$ cat src/rtl/sprite_blit_writer_pkg.sv
// Shared frame-manager geometry, colour and source-select widths plus writer FSM states.
// Latency: n/a (definitions only).
// Backpressure: n/a.
package sprite_blit_writer_pkg;

    localparam int DRAW_WIDTH        = 640;
    localparam int DRAW_HEIGHT       = 480;
    localparam int DRAW_WIDTH_ADDRW  = $clog2(DRAW_WIDTH);
    localparam int DRAW_HEIGHT_ADDRW = $clog2(DRAW_HEIGHT);
    localparam int COLOR_DEPTH       = 8;
    localparam int SOURCE_SEL_ADDRW  = 2;

    typedef enum logic [1:0] {
        ST_IDLE    = 2'd0,
        ST_STREAM  = 2'd1,
        ST_DRAIN   = 2'd2,
        ST_RELEASE = 2'd3
    } writer_state_t;

endpackage

$ cat src/rtl/sprite_blit_writer_if.sv
// Write-client bus between a pixel writer and the double-buffered frame manager.
// Latency: n/a (wiring only).
// Backpressure: none; the manager gates the stream via write_awaited/write_source_sel.
interface sprite_blit_writer_if;
    import sprite_blit_writer_pkg::*;

    logic                          write_awaited;
    logic [SOURCE_SEL_ADDRW-1:0]   write_source_sel;
    logic                          write_active;
    logic                          write_transparent;
    logic [COLOR_DEPTH-1:0]        write_color_data;
    logic [DRAW_WIDTH_ADDRW-1:0]   write_x_addr;
    logic [DRAW_HEIGHT_ADDRW-1:0]  write_y_addr;

    modport master (
        input  write_awaited, write_source_sel,
        output write_active, write_transparent, write_color_data,
               write_x_addr, write_y_addr
    );

    modport slave (
        output write_awaited, write_source_sel,
        input  write_active, write_transparent, write_color_data,
               write_x_addr, write_y_addr
    );
endinterface

$ cat src/rtl/sprite_blit_writer_sweep.sv
// Row-major cx/cy sweep over the sprite rectangle with a last-pixel flag.
// Latency: counters move on the edge after advance is seen; clear wins over advance.
// Backpressure: none; the caller simply withholds advance.
module sprite_sweep_counter #(
    parameter int SPR_W = 16,
    parameter int SPR_H = 16,
    parameter int CXW   = (SPR_W > 1) ? $clog2(SPR_W) : 1,
    parameter int CYW   = (SPR_H > 1) ? $clog2(SPR_H) : 1
) (
    input  logic           clk,
    input  logic           reset,
    input  logic           clear,
    input  logic           advance,
    output logic [CXW-1:0] cx,
    output logic [CYW-1:0] cy,
    output logic           last
);

    logic cx_wrap;
    logic cy_wrap;

    assign cx_wrap = (cx == CXW'(SPR_W - 1));
    assign cy_wrap = (cy == CYW'(SPR_H - 1));
    assign last    = cx_wrap && cy_wrap;

    // Step cx every advance; on cx wrap restart the row and move to the next one.
    always_ff @(posedge clk) begin
        if (reset || clear) begin
            cx <= '0;
            cy <= '0;
        end else if (advance) begin
            if (cx_wrap) begin
                cx <= '0;
                cy <= cy_wrap ? '0 : cy + CYW'(1);
            end else begin
                cx <= cx + CXW'(1);
            end
        end
    end

endmodule

$ cat src/rtl/sprite_blit_writer.sv
// Streams one SPR_W x SPR_H sprite from a 1-cycle ROM into the back buffer; optional SPRITE_BLIT_MIRROR_EN adds mirror_x.
// Latency: pixel (0,0) on outputs 3 edges after accept; SPR_W*SPR_H back-to-back pixels, then 2 drain cycles.
// Backpressure: none once accepted; a new sweep is only accepted after the manager drops write_awaited or reselects.
module sprite_blit_writer
    import sprite_blit_writer_pkg::*;
#(
    parameter int                     SOURCE_ID = 0,
    parameter int                     SPR_W     = 16,
    parameter int                     SPR_H     = 16,
    parameter logic [COLOR_DEPTH-1:0] KEY_COLOR = 8'hE3,
    localparam int AW  = (SPR_W * SPR_H > 1) ? $clog2(SPR_W * SPR_H) : 1
) (
    input  logic                          clk,
    input  logic                          reset,
    sprite_blit_writer_if.master          wr,
    input  logic                          sprite_en,
    input  logic [DRAW_WIDTH_ADDRW-1:0]   pos_x,
    input  logic [DRAW_HEIGHT_ADDRW-1:0]  pos_y,
    output logic [AW-1:0]                 rom_addr,
    input  logic [COLOR_DEPTH-1:0]        rom_data
`ifdef SPRITE_BLIT_MIRROR_EN
    ,
    input  logic                          mirror_x
`endif
);

    localparam int CXW = (SPR_W > 1) ? $clog2(SPR_W) : 1;
    localparam int CYW = (SPR_H > 1) ? $clog2(SPR_H) : 1;
    localparam int XW  = DRAW_WIDTH_ADDRW + 1;
    localparam int YW  = DRAW_HEIGHT_ADDRW + 1;

    writer_state_t                  state;
    logic                           drain_cnt;
    logic [DRAW_WIDTH_ADDRW-1:0]    pos_x_lat;
    logic [DRAW_HEIGHT_ADDRW-1:0]   pos_y_lat;
    logic                           en_lat;
    logic                           mirror_lat;

    logic                           accept;
    logic                           sel_match;
    logic [CXW-1:0]                 cx;
    logic [CYW-1:0]                 cy;
    logic [CXW-1:0]                 cx_eff;
    logic                           last_pix;

    // Stage 1 travels alongside rom_addr, stage 2 alongside rom_data.
    logic                           s1_vld;
    logic [XW-1:0]                  s1_x;
    logic [YW-1:0]                  s1_y;
    logic                           s2_vld;
    logic [XW-1:0]                  s2_x;
    logic [YW-1:0]                  s2_y;

    assign sel_match = (wr.write_source_sel == SOURCE_SEL_ADDRW'(SOURCE_ID));
    assign accept    = (state == ST_IDLE) && wr.write_awaited && sel_match;
    assign cx_eff    = mirror_lat ? (CXW'(SPR_W - 1) - cx) : cx;

`ifndef SPRITE_BLIT_MIRROR_EN
    assign mirror_lat = 1'b0;
`endif

    sprite_sweep_counter #(
        .SPR_W (SPR_W),
        .SPR_H (SPR_H),
        .CXW   (CXW),
        .CYW   (CYW)
    ) u_sweep (
        .clk     (clk),
        .reset   (reset),
        .clear   (accept),
        .advance (state == ST_STREAM),
        .cx      (cx),
        .cy      (cy),
        .last    (last_pix)
    );

    // Writer FSM: accept and latch placement, sweep, drain the pipe, then wait for the request to clear.
    always_ff @(posedge clk) begin
        if (reset) begin
            state     <= ST_IDLE;
            drain_cnt <= 1'b0;
            pos_x_lat <= '0;
            pos_y_lat <= '0;
            en_lat    <= 1'b0;
`ifdef SPRITE_BLIT_MIRROR_EN
            mirror_lat <= 1'b0;
`endif
        end else begin
            case (state)
                ST_IDLE: begin
                    if (accept) begin
                        state     <= ST_STREAM;
                        pos_x_lat <= pos_x;
                        pos_y_lat <= pos_y;
                        en_lat    <= sprite_en;
`ifdef SPRITE_BLIT_MIRROR_EN
                        mirror_lat <= mirror_x;
`endif
                    end
                end
                ST_STREAM: begin
                    if (last_pix) begin
                        state     <= ST_DRAIN;
                        drain_cnt <= 1'b0;
                    end
                end
                ST_DRAIN: begin
                    if (drain_cnt) begin
                        state <= ST_RELEASE;
                    end else begin
                        drain_cnt <= 1'b1;
                    end
                end
                ST_RELEASE: begin
                    if (!wr.write_awaited || !sel_match) begin
                        state <= ST_IDLE;
                    end
                end
                default: state <= ST_IDLE;
            endcase
        end
    end

    // Address/coordinate pipeline: counters -> rom_addr + screen coords -> align with rom_data.
    always_ff @(posedge clk) begin
        if (reset) begin
            rom_addr <= '0;
            s1_vld   <= 1'b0;
            s1_x     <= '0;
            s1_y     <= '0;
            s2_vld   <= 1'b0;
            s2_x     <= '0;
            s2_y     <= '0;
        end else begin
            rom_addr <= AW'(cy) * AW'(SPR_W) + AW'(cx_eff);
            s1_vld   <= (state == ST_STREAM);
            s1_x     <= {1'b0, pos_x_lat} + XW'(cx);
            s1_y     <= {1'b0, pos_y_lat} + YW'(cy);
            s2_vld   <= s1_vld;
            s2_x     <= s1_x;
            s2_y     <= s1_y;
        end
    end

    // Output register: key-colour, off-screen and disabled-sprite pixels go out transparent.
    always_ff @(posedge clk) begin
        if (reset) begin
            wr.write_active      <= 1'b0;
            wr.write_transparent <= 1'b1;
            wr.write_color_data  <= '0;
            wr.write_x_addr      <= '0;
            wr.write_y_addr      <= '0;
        end else begin
            wr.write_active      <= s2_vld;
            wr.write_transparent <= !s2_vld
                                    || (rom_data == KEY_COLOR)
                                    || (s2_x >= XW'(DRAW_WIDTH))
                                    || (s2_y >= YW'(DRAW_HEIGHT))
                                    || !en_lat;
            if (s2_vld) begin
                wr.write_color_data <= rom_data;
                wr.write_x_addr     <= s2_x[DRAW_WIDTH_ADDRW-1:0];
                wr.write_y_addr     <= s2_y[DRAW_HEIGHT_ADDRW-1:0];
            end
        end
    end

endmodule

$ cat src/flat_wrapper.sv
// flat-port wrapper written by rule: the top's interface ports become plain ports
module sprite_blit_writer_flat import sprite_blit_writer_pkg::*;
#(
    parameter int                     SOURCE_ID = 0,
    parameter int                     SPR_W     = 16,
    parameter int                     SPR_H     = 16,
    parameter logic [COLOR_DEPTH-1:0] KEY_COLOR = 8'hE3,
    localparam int AW  = (SPR_W * SPR_H > 1) ? $clog2(SPR_W * SPR_H) : 1
)
  (clk, reset, sprite_en, pos_x, pos_y, rom_addr, rom_data, wr_write_awaited, wr_write_source_sel, wr_write_active, wr_write_transparent, wr_write_color_data, wr_write_x_addr, wr_write_y_addr);
  sprite_blit_writer_if wr_i ();
  input  logic clk;
  input  logic reset;
  input  logic sprite_en;
  input  logic [DRAW_WIDTH_ADDRW-1:0] pos_x;
  input  logic [DRAW_HEIGHT_ADDRW-1:0] pos_y;
  output logic [AW-1:0] rom_addr;
  input  logic [COLOR_DEPTH-1:0] rom_data;
  input wire logic [$bits(wr_i.write_awaited)-1:0] wr_write_awaited;
  input wire logic [$bits(wr_i.write_source_sel)-1:0] wr_write_source_sel;
  output wire logic [$bits(wr_i.write_active)-1:0] wr_write_active;
  output wire logic [$bits(wr_i.write_transparent)-1:0] wr_write_transparent;
  output wire logic [$bits(wr_i.write_color_data)-1:0] wr_write_color_data;
  output wire logic [$bits(wr_i.write_x_addr)-1:0] wr_write_x_addr;
  output wire logic [$bits(wr_i.write_y_addr)-1:0] wr_write_y_addr;
  assign wr_i.write_awaited = wr_write_awaited;
  assign wr_i.write_source_sel = wr_write_source_sel;
  assign wr_write_active = wr_i.write_active;
  assign wr_write_transparent = wr_i.write_transparent;
  assign wr_write_color_data = wr_i.write_color_data;
  assign wr_write_x_addr = wr_i.write_x_addr;
  assign wr_write_y_addr = wr_i.write_y_addr;
  sprite_blit_writer #(.SOURCE_ID(SOURCE_ID), .SPR_W(SPR_W), .SPR_H(SPR_H), .KEY_COLOR(KEY_COLOR)) u_core (.clk(clk), .reset(reset), .wr(wr_i), .sprite_en(sprite_en), .pos_x(pos_x), .pos_y(pos_y), .rom_addr(rom_addr), .rom_data(rom_data));
endmodule
$ cat config.mk
export PLATFORM = ihp-sg13g2
export DESIGN_NAME = sprite_blit_writer_flat
export DESIGN_NICKNAME = d
export VERILOG_FILES = /design/src/rtl/sprite_blit_writer_pkg.sv /design/src/rtl/sprite_blit_writer_if.sv /design/src/rtl/sprite_blit_writer_sweep.sv /design/src/rtl/sprite_blit_writer.sv /design/src/flat_wrapper.sv
export SDC_FILE = /design/constraint.sdc
export NUM_CORES = 1
export LEC_CHECK = 0
export BUFFER_PORTS_ARGS = -buffer_cell sg13g2_buf_1
export CAP_MARGIN = 10
export CORE_MARGIN = 30
export CORE_UTILIZATION = 29
export CTS_CLUSTER_SIZE = 4
export DETAILED_ROUTE_END_ITERATION = 8
export REMOVE_ABC_BUFFERS = 1
export SYNTH_ARGS = -nofsm -noshare
export SYNTH_HDL_FRONTEND = slang
export SYNTH_SLANG_ARGS = --single-unit
$ cat constraint.sdc
create_clock -name clk -period 1.4 [get_ports clk]
set_input_delay 0.14 -clock clk [delete_from_list [all_inputs] [get_ports clk]]
set_output_delay 0.14 -clock clk [all_outputs]
set_load 0.02 [all_outputs]
==> results.py, run 1 <==
metrics = {
    "run_status": {
        "status": "finished, violations left",
        "violations": "fanout limit",
    },
    "sta": {
        "rsz0062_at_grt": "no",
        "worst_slew_pin_slew_ns": 0.3420,
        "setup_tns_ns": 0,
        "finalHoldViolCount": 0,
        "slew_headroom_pct": 86.36,
        "hold_ws_ns": 0.01568,
        "setup_viol": 0,
        "drv_fanout": 1,
        "fin_crit_sh_pct": 86.70,
        "fin_worst_skew_ns": 0.002843,
        "slew_violations": 0,
        "fin_crit_ns": 1.214,
        "fmax_ghz": 0.8238,
    },
    "worst_hold_path": {
        "min_path_cells": 3,
        "hp-class": "input pin to register",
        "min_to": "u_core.pos_x_lat[2]",
        "min_from": "pos_x[2]",
    },
    "routing": {
        "drc": 0,
        "dr.max_layer_used": "Metal4",
        "wl_metal3_um": 5610,
        "drt-initial-drc-count": 77,
        "wl_metal2_um": 8227,
        "routed_wl_um": 14030,
        "routed_via_density": 4.823,
        "ant_nets": 0,
        "wl_per_cell_um": 20.72,
        "num_vias": 3265,
        "dr.pass1.iters": 4,
        "wl_metal4_um": 187,
    },
    "layout": {
        "syn_to_final_growth_pct": 26.37,
        "fill_cells": 1854,
        "drive_gt1_share_pct": 4.284,
        "design.final.nets": 712,
        "diodes": 0,
        "seqCellArea_mm2": 0.005487,
        "multiInputGateArea_mm2": 0.002845,
        "fin_area_mm2": 0.01088,
    },
    "clocking": {
        "clockRootBuffer": "buf_8",
        "clk_pin_slew_ns": 0.03,
        "cts_tree": "done",
        "clk_latency_ns": 0.29,
        "cts.htree.levels": 4,
        "clkSinkCount": 112,
        "cts_setup_buffers": 0,
        "cts.path.max_buffers": 2,
        "cts_made_buffers": 17,
    },
    "die": {
        "pin_count": 70,
        "fp.dieW_um": 232.3,
        "nWellTaps": 0,
        "core_area_mm2": 0.02923,
        "start_util_pct": 29.45,
        "rows": 45,
        "die_h_um": 232.3,
        "die-area_mm2": 0.05395,
    },
    "worst_setup_path": {
        "crit_required_ns": 1.58,
        "r2r_slack_ns": 0.19,
        "r2r-start": "u_core.u_sweep.cx[0]",
        "start_kind": "register",
        "r2r_end": "u_core.s1_x[9]",
        "endpoint_kind": "register",
        "max_stage_delay_ns": 0.24,
        "worst-path-max-fanout": 8,
        "reg2reg_depth": 5,
        "path_cells": "a22oi_1 -> nor4_1 -> nor4_2 -> nor3_1 -> mux2_1",
        "path_class": "register to register",
        "arrival_ns": 1.39,
        "cpMaxStageDelayCell": "dfrbpq_1",
    },
    "grt": {
        "grt_first_pass_wirelength_um": 21950,
        "grt_pass1_vias": 3348,
        "grt_max_degree": 17,
        "antenna_found_initial": 0,
        "overflow": 0,
        "grt_use_total_pct": 3.614,
    },
    "run": {
        "cap_violations": 0,
    },
    "placement": {
        "place_area_mm2": 0.009965,
        "hpwl_um": 11290,
        "numPortBuffers": 69,
        "place_congestion": 0.4916,
    },
    "pwr": {
        "p_leak_nw": 1191,
        "ir_drop_v": 0.008096,
        "powerDensity_mw_per_mm2": 657.3,
    },
    "yosys": {
        "synth_cell_types": 31,
        "synth_ff_type": "dfrbpq_1",
        "synth_area_mm2": 0.008608,
        "syn_area_per_cell_um2": 18.63,
        "synthCells": 462,
        "ys_ff_latch": 112,
        "synth-seq-area-share_pct": 63.74,
        "synth-warning-count": 1,
    },
}
## synthesized netlist by cell type, types with 3 or more instances
cell type | n | share of area (%)
or3_1 | 4 | 0.59
nor2b_1 | 30 | 3.2
nand2b_1 | 3 | 0.32
nor2_1 | 36 | 3.0
nand4_1 | 4 | 0.51
xor2_1 | 5 | 0.84
inv_1 | 10 | 0.63
a21oi_1 | 60 | 6.3
nand2_1 | 110 | 9.3
and3_1 | 4 | 0.59
xnor2_1 | 19 | 3.2
buf_1 | 23 | 1.9
o21ai_1 | 7 | 0.74
nand3_1 | 5 | 0.53
nor4_2 | 3 | 0.76
mux2_1 | 3 | 0.63
a22oi_1 | 3 | 0.38
nor4_1 | 6 | 0.76
dfrbpq_1 | 112 | 64
or2_1 | 3 | 0.32
## repair_timing
action | 4_1_cts | 5_1_grt
resized for setup | 0 | 0
hold buffers | 7 | 3
endpoints found under the hold margin | 7 | 3
## stage by stage
| step | util [%] | std cells | worst slack, ns | total power, mW |
|---|---|---|---|---|
| after floorplan | - | 547 | 0.07080 | 4.528 |
| after global placement | 34.09 | 650 | 0.1949 | 4.617 |
| after detailed placement | 34.09 | 650 | 0.1854 | 4.619 |
| after CTS | 37.05 | 674 | 0.1773 | 7.208 |
| after global routing | 37.21 | 677 | 0.05469 | 7.348 |
| final | 37.21 | 677 | 0.1861 | 7.149 |
## metal layers
metal,track usage (%),vias to the layer above
Metal1,-,1925
Metal2,9.580,1319
Metal5,0,-
Metal3,5.335,21
Metal4,0,0
## where the power goes
part           total (mW)  internal [mW]  switching, mW
registers            4.40           4.39         0.0189
clock network        2.55           1.71          0.841
logic               0.194         0.0733          0.120
total                7.15           6.17          0.980
## critical path, delay by kind of cell (launching register included)
kind               cells  cell delay [ns]
DFF                    1             0.24
AOI/OAI and AO/OA      1             0.14
muxes                  1             0.18
and+or+nand+nor        3             0.53
## area by class of cell
class / count / share of cell area, %
repair buffers: 113 / 8.540
flip-flops and latches: 112 / 50.44
multi-input cells: 313 / 26.16
clock buffers: 17 / 6.889
tie cells: 112 / 7.473
inverters: 10 / 0.5004
## flip-flops by register name, indices dropped and copies added (netlist names), 2 cells and up
| signal | count |
|---|---|
| u_core.s1_x | 11 |
| u_core.u_sweep.cx | 4 |
| u_core.pos_y_lat | 9 |
| u_core.rom_addr | 8 |
| u_core.u_sweep.cy | 4 |
| u_core.s1_y | 10 |
| u_core.wr.write_x_addr | 10 |
| u_core.wr.write_y_addr | 9 |
| u_core.state | 2 |
| u_core.pos_x_lat | 10 |
| u_core.wr.write_color_data | 8 |
| u_core.s2_y | 10 |
| u_core.s2_x | 11 |
## how the worst max path moves through the flow
stage | startpoint | to | cells past startpoint
final | u_core.u_sweep.cx[0] | u_core.s1_x[9] | 5
after global routing | u_core.state[1] | u_core.pos_x_lat[0] | 5
after CTS | u_core.state[1] | u_core.pos_x_lat[0] | 5
after detailed placement | wr_write_source_sel[0] | u_core.pos_x_lat[0] | 7
after global placement | wr_write_source_sel[0] | u_core.pos_x_lat[0] | 7
after floorplan | u_core.s2_vld | u_core.wr.write_transparent | 4
## cells in the final DEF (no fill, tap or decap), drive strengths merged
cell	count
a21o	1
a21oi	60
a221oi	1
a22oi	3
and2	1
and3	4
buf	120
dfrbpq	112
dlygate4sd3	10
inv	10
mux2	3
nand2	110
nand2b	3
nand3	5
nand3b	1
nand4	4
nor2	37
nor2b	30
nor3	3
nor4	9
o21ai	7
or2	3
or3	4
tiehi	112
xnor2	19
xor2	5
## cells by family after synthesis
| group | after synthesis | share of synthesized area, % |
|---|---|---|
| AO/OA/AOI/OAI | 72 | 7.756 |
| XOR/XNOR | 24 | 4.047 |
| buffers and inverters | 36 | 3.120 |
| flip-flops | 112 | 63.74 |
| multiplexers | 3 | 0.6324 |
| other | 1 | 0.08432 |
| AND/OR/NAND/NOR | 214 | 20.62 |
Note: power is estimated with default switching activity, not from simulation.
==> inputs of run 2 (changes only) <==
CORE_UTILIZATION = 55   (was 29)
PLACE_DENSITY = 0.8   (was not set)
==> run 2 against run 1 <==
The flow still finishes with violations (fanout limit). Hold slack better by 0.12 ns. Combinational power grew 16%. Final cell count grew 3.0%. Critical path type unchanged. Maximum frequency fell by 5.6%. Critical endpoint is now u_core.drain_cnt.
==> results.py, run 2 (synthesis gave the netlist of run 1 again) <==
metrics = {
    "layout": {
        "layout_common_cells": "dfrbpq_1 (112), tiehi (112), nand2_1 (110)",
        "drive_gt1_share_pct": 3.730,
        "diodes": 0,
        "fill_cells": 698,
        "design.final.nets": 732,
        "top_regs": "u_core.s1_x (11), u_core.s2_x (11)",
        "syn_to_final_growth_pct": 25.68,
    },
    "clocking": {
        "clkSinkCount": 112,
        "cts_setup_buffers": 0,
        "clk_latency_ns": 0.33,
        "cts.path.max_buffers": 2,
        "cts_made_buffers": 17,
        "cts_tree": "done",
        "cts.htree.levels": 4,
        "clk_pin_slew_ns": 0.04,
        "clockRootBuffer": "buf_4",
    },
    "sta": {
        "setup_tns_ns": 0,
        "slew_headroom_pct": 86.30,
        "fin_crit_sh_pct": 91.81,
        "slew_violations": 0,
        "hold_ws_ns": 0.1395,
        "fin_crit_ns": 1.285,
        "worst_slew_pin_slew_ns": 0.3435,
        "rsz0062_at_grt": "no",
        "drv_fanout": 1,
        "setup_viol": 0,
        "finalHoldViolCount": 0,
        "fmax_ghz": 0.7780,
        "fin_worst_skew_ns": 0.005134,
    },
    "worst_setup_path": {
        "r2r-start": "u_core.u_sweep.cx[0]",
        "endpoint_kind": "register",
        "worst-path-max-fanout": 6,
        "start_kind": "register",
        "arrival_ns": 1.50,
        "r2r_slack_ns": 0.11,
        "reg2reg_depth": 5,
        "crit_required_ns": 1.62,
        "r2r_end": "u_core.drain_cnt",
        "path_class": "register to register",
    },
    "pwr": {
        "seq_power_share_pct": 71.4,
        "p_comb_share_pct": 3.7,
        "ir_drop_v": 0.007117,
        "p_leak_nw": 355.8,
        "switchingPower_mw": 0.8204,
        "clkPwrFrac_pct": 25.0,
        "swShare_pct": 13.32,
        "powerDensity_mw_per_mm2": 569.4,
        "intPower_mw": 5.339,
    },
    "die": {
        "core_area_mm2": 0.01557,
        "pin_count": 70,
        "start_util_pct": 55.29,
        "fp.dieW_um": 185.1,
        "rows": 33,
        "nWellTaps": 0,
        "die-area_mm2": 0.03426,
        "die_h_um": 185.1,
    },
    "run_status": {
        "status": "finished, violations left",
        "violations": "fanout limit",
    },
    "grt": {
        "grt_use_total_pct": 5.518,
        "grt_max_degree": 17,
        "grt_pass1_vias": 3576,
        "overflow": 0,
        "antenna_found_initial": 0,
        "grt_first_pass_wirelength_um": 21990,
    },
    "routing": {
        "routed_via_density": 5.023,
        "wl_per_cell_um": 19.75,
        "dr.pass1.iters": 4,
        "drt-initial-drc-count": 156,
        "ant_nets": 0,
        "num_vias": 3501,
        "routed_wl_um": 13770,
        "drc": 0,
    },
    "placement": {
        "numPortBuffers": 69,
        "place_congestion": 0.5094,
        "hpwl_um": 10680,
    },
    "worst_hold_path": {
        "hp-class": "input pin to register",
        "min_path_cells": 4,
        "min_from": "wr_write_awaited",
        "min_to": "u_core.state[0]",
    },
    "run": {
        "cap_violations": 0,
    },
}
## run 2: how the worst max path moves through the flow
stage / from / to / cells past startpoint
CTS: u_core.u_sweep.cx[0] / u_core.drain_cnt / 5
detailed placement: u_core.u_sweep.cx[0] / u_core.drain_cnt / 5
floorplan: u_core.s2_vld / u_core.wr.write_transparent / 4
global placement: wr_write_source_sel[0] / u_core.pos_x_lat[3] / 7
global route: u_core.u_sweep.cx[0] / u_core.drain_cnt / 5
finish: u_core.u_sweep.cx[0] / u_core.drain_cnt / 5
## run 2: worst max-delay path, cell delays in order (launching register included)
cell and delay, ns:
dfrbpq_1 0.25, nand3b_1 0.23, nor4_2 0.26, nand4_1 0.24
a22oi_1 0.14, nor2_1 0.05
## run 2: final cells by class
class	instances	area, µm²	area share, %
clock buffers	17	391.9	3.623
multi-input cells	313	2845	26.30
tie cells	112	812.9	7.514
repair buffers	133	1227	11.34
flip-flops and latches	112	5487	50.72
inverters	10	54.43	0.5032
## run 2: timing repair
| action | 4_1_cts | 5_1_grt |
|---|---|---|
| endpoints found under the hold margin | 28 | 0 |
| hold buffers | 28 | 0 |
| resized for setup | 0 | 0 |
## run 2: through the flow
stage / worst slack (ns) / instance area, µm² / instances / total power, mW / utilization [%]
4_1_cts: 0.1344 / 10820 / 697 / 6.200 / 69.49
2_1_floorplan: 0.07080 / 9199 / 547 / 4.528 / -
5_1_grt: 0.005666 / 10820 / 697 / 6.327 / 69.49
6_report: 0.1147 / 10820 / 697 / 6.160 / 69.49
3_5_place_dp: 0.1814 / 9968 / 652 / 4.616 / 64.03
3_3_place_gp: 0.2327 / 9968 / 652 / 4.608 / 64.03
## run 2: routing by layer
metal / wire length (µm) / GRT usage [%] / up-vias / part of all wire, %
Metal2: 7801 / 14.70 / 1457 / 57
Metal1: - / - / 1958 / -
Metal4: 352 / 0 / 2 / 2.6
Metal3: 5588 / 8.101 / 84 / 41
Metal5: 22 / 0 / - / 0.16
## run 2: power groups by stage
stage	clock [mW]	sequential [mW]	combinational, mW
floorplan	0	4.44	0.0845
global placement	0	4.44	0.164
detailed placement	0	4.44	0.171
CTS	1.59	4.40	0.219
global route	1.68	4.40	0.253
finish	1.54	4.40	0.225
==> inputs of run 3 (changes only) <==
GPL_TIMING_DRIVEN = 0   (was not set)
==> run 3 against run 2 <==
The run still ends with fanout limit unresolved. Sequential share of layout area hardly changed. Global-route usage up 0.40 points. Total power is 0.19% higher. Sequential cell count unchanged. Clock power hardly changed. Setup slack worse by 0.0096 ns. Maximum frequency is 0.74% lower. Final area barely moved. Final cell count stayed put. Via count barely moved. Hold slack worse by 0.0031 ns. Register-to-register slack about the same. Critical path type unchanged. Highest routed layer unchanged.
==> results.py, run 3 (synthesis gave the netlist of run 1 again) <==
metrics = {
    "die": {
        "nWellTaps": 0,
        "die_h_um": 185.1,
        "die-area_mm2": 0.03426,
        "fp.dieW_um": 185.1,
        "pin_count": 70,
        "start_util_pct": 55.29,
        "rows": 33,
        "core_area_mm2": 0.01557,
    },
    "worst_setup_path": {
        "arrival_ns": 1.52,
        "r2r_end": "u_core.s1_x[9]",
        "r2r-start": "u_core.u_sweep.cx[0]",
        "r2r_slack_ns": 0.11,
        "endpoint_kind": "register",
        "reg2reg_depth": 5,
        "start_kind": "register",
        "crit_required_ns": 1.62,
        "path_class": "register to register",
        "worst-path-max-fanout": 8,
    },
    "sta": {
        "finalHoldViolCount": 0,
        "slew_violations": 0,
        "fin_crit_sh_pct": 92.49,
        "fin_worst_skew_ns": 0.004071,
        "worst_slew_pin_slew_ns": 0.3542,
        "slew_headroom_pct": 85.87,
        "fmax_ghz": 0.7723,
        "setup_viol": 0,
        "drv_fanout": 1,
        "setup_tns_ns": 0,
        "fin_crit_ns": 1.295,
        "rsz0062_at_grt": "no",
    },
    "grt": {
        "grt_use_total_pct": 5.916,
        "overflow": 0,
        "grt_pass1_vias": 3555,
        "grt_max_degree": 17,
        "antenna_found_initial": 0,
        "grt_first_pass_wirelength_um": 23090,
    },
    "run_status": {
        "violations": "fanout limit",
        "status": "finished, violations left",
    },
    "clocking": {
        "cts_made_buffers": 17,
        "clk_pin_slew_ns": 0.04,
        "clockRootBuffer": "buf_4",
        "cts.htree.levels": 4,
        "clkSinkCount": 112,
        "clk_latency_ns": 0.34,
        "cts_tree": "done",
        "cts.path.max_buffers": 2,
    },
    "routing": {
        "drt-initial-drc-count": 167,
        "wl_metal4_um": 200,
        "wl_metal2_um": 8550,
        "ant_nets": 0,
        "wl_metal3_um": 5914,
        "routed_wl_um": 14680,
        "routed_via_density": 5.022,
        "dr.max_layer_used": "Metal5",
        "wl_per_cell_um": 21.06,
        "dr.pass1.iters": 5,
        "num_vias": 3500,
        "drc": 0,
    },
    "pwr": {
        "powerDensity_mw_per_mm2": 570.4,
        "ir_drop_v": 0.01092,
        "p_leak_nw": 348.0,
    },
    "placement": {
        "numPortBuffers": 69,
        "place_congestion": 0.5032,
        "place_area_mm2": 0.009947,
        "hpwl_um": 11170,
    },
    "worst_hold_path": {
        "hp-class": "input pin to register",
        "min_to": "u_core.state[0]",
        "min_path_cells": 4,
        "min_from": "wr_write_awaited",
    },
    "layout": {
        "fin_util_pct": 69.50,
        "syn_to_final_growth_pct": 25.70,
        "drive_gt1_share_pct": 3.874,
        "fin_area_mm2": 0.01082,
        "design.final.nets": 732,
        "diodes": 0,
        "top_regs": "u_core.s1_x (11), u_core.s2_x (11)",
        "layout_common_cells": "dfrbpq_1 (112), tiehi (112), nand2_1 (110)",
    },
    "run": {
        "cap_violations": 0,
    },
}
==> run 3: cell count changes in the layout (fill, tap and decap cells not counted) <==
cell / change
buf_1: -1
buf_2: +1
==> run 3: worst max path at each step <==
| stage | from | endpoint | slack [ns] |
|---|---|---|---|
| floorplan | u_core.s2_vld | u_core.wr.write_transparent | 0.07 |
| global placement | reset | u_core.u_sweep.cx[1] | -0.76 |
| detailed placement | wr_write_source_sel[0] | u_core.pos_x_lat[3] | -0.04 |
| CTS | u_core.state[1] | u_core.pos_x_lat[3] | 0.03 |
| global route | u_core.s2_vld | u_core.wr.write_transparent | 0.01 |
| finish | u_core.u_sweep.cx[0] | u_core.s1_x[9] | 0.11 |
==> run 3: metrics by stage <==
stage | power [mW] | hold slack, ns | instances | setup slack (ns)
after detailed placement | 4.616 | 0.2478 | 650 | -0.04030
final | 6.171 | 0.1364 | 697 | 0.1051
after floorplan | 4.528 | 0.1927 | 547 | 0.07080
after CTS | 6.208 | 0.1172 | 695 | 0.02509
after global placement | 4.595 | 0.2479 | 616 | -0.7624
after global routing | 6.336 | 0.1529 | 697 | 0.01134
==> run 3: area by class of cell <==
type | instances | area [µm²]
multi-input cells | 313 | 2845
flip-flops and latches | 112 | 5487
tie cells | 112 | 812.9
fillers | 719 | 4748
clock buffers | 17 | 391.9
inverters | 10 | 54.43
repair buffers | 133 | 1228
==> run 3: timing repair <==
item	in CTS	in global routing
pin swaps	0	1
setup buffers	0	2
hold buffers	28	0
endpoints found under the hold margin	28	0
endpoints found under the setup margin	9	13
gates resized for setup	2	3
==> run 3: critical path, cell delays in order (launching register included) <==
cell      delay (ns)
dfrbpq_1        0.26
a22oi_1         0.16
nor4_1          0.26
nor4_2          0.16
nor3_1          0.15
mux2_1          0.19
==> run 3: where the power goes <==
| part | internal [mW] | total (mW) | switching [mW] |
|---|---|---|---|
| logic | 0.0983 | 0.228 | 0.130 |
| clock network | 0.862 | 1.55 | 0.684 |
| registers | 4.38 | 4.40 | 0.0193 |
==> run 3: routing by layer <==
metal	vias to the layer above	track usage (%)
Metal3	53	8.479
Metal4	2	0
Metal1	1955	-
Metal5	-	0
Metal2	1490	16.03
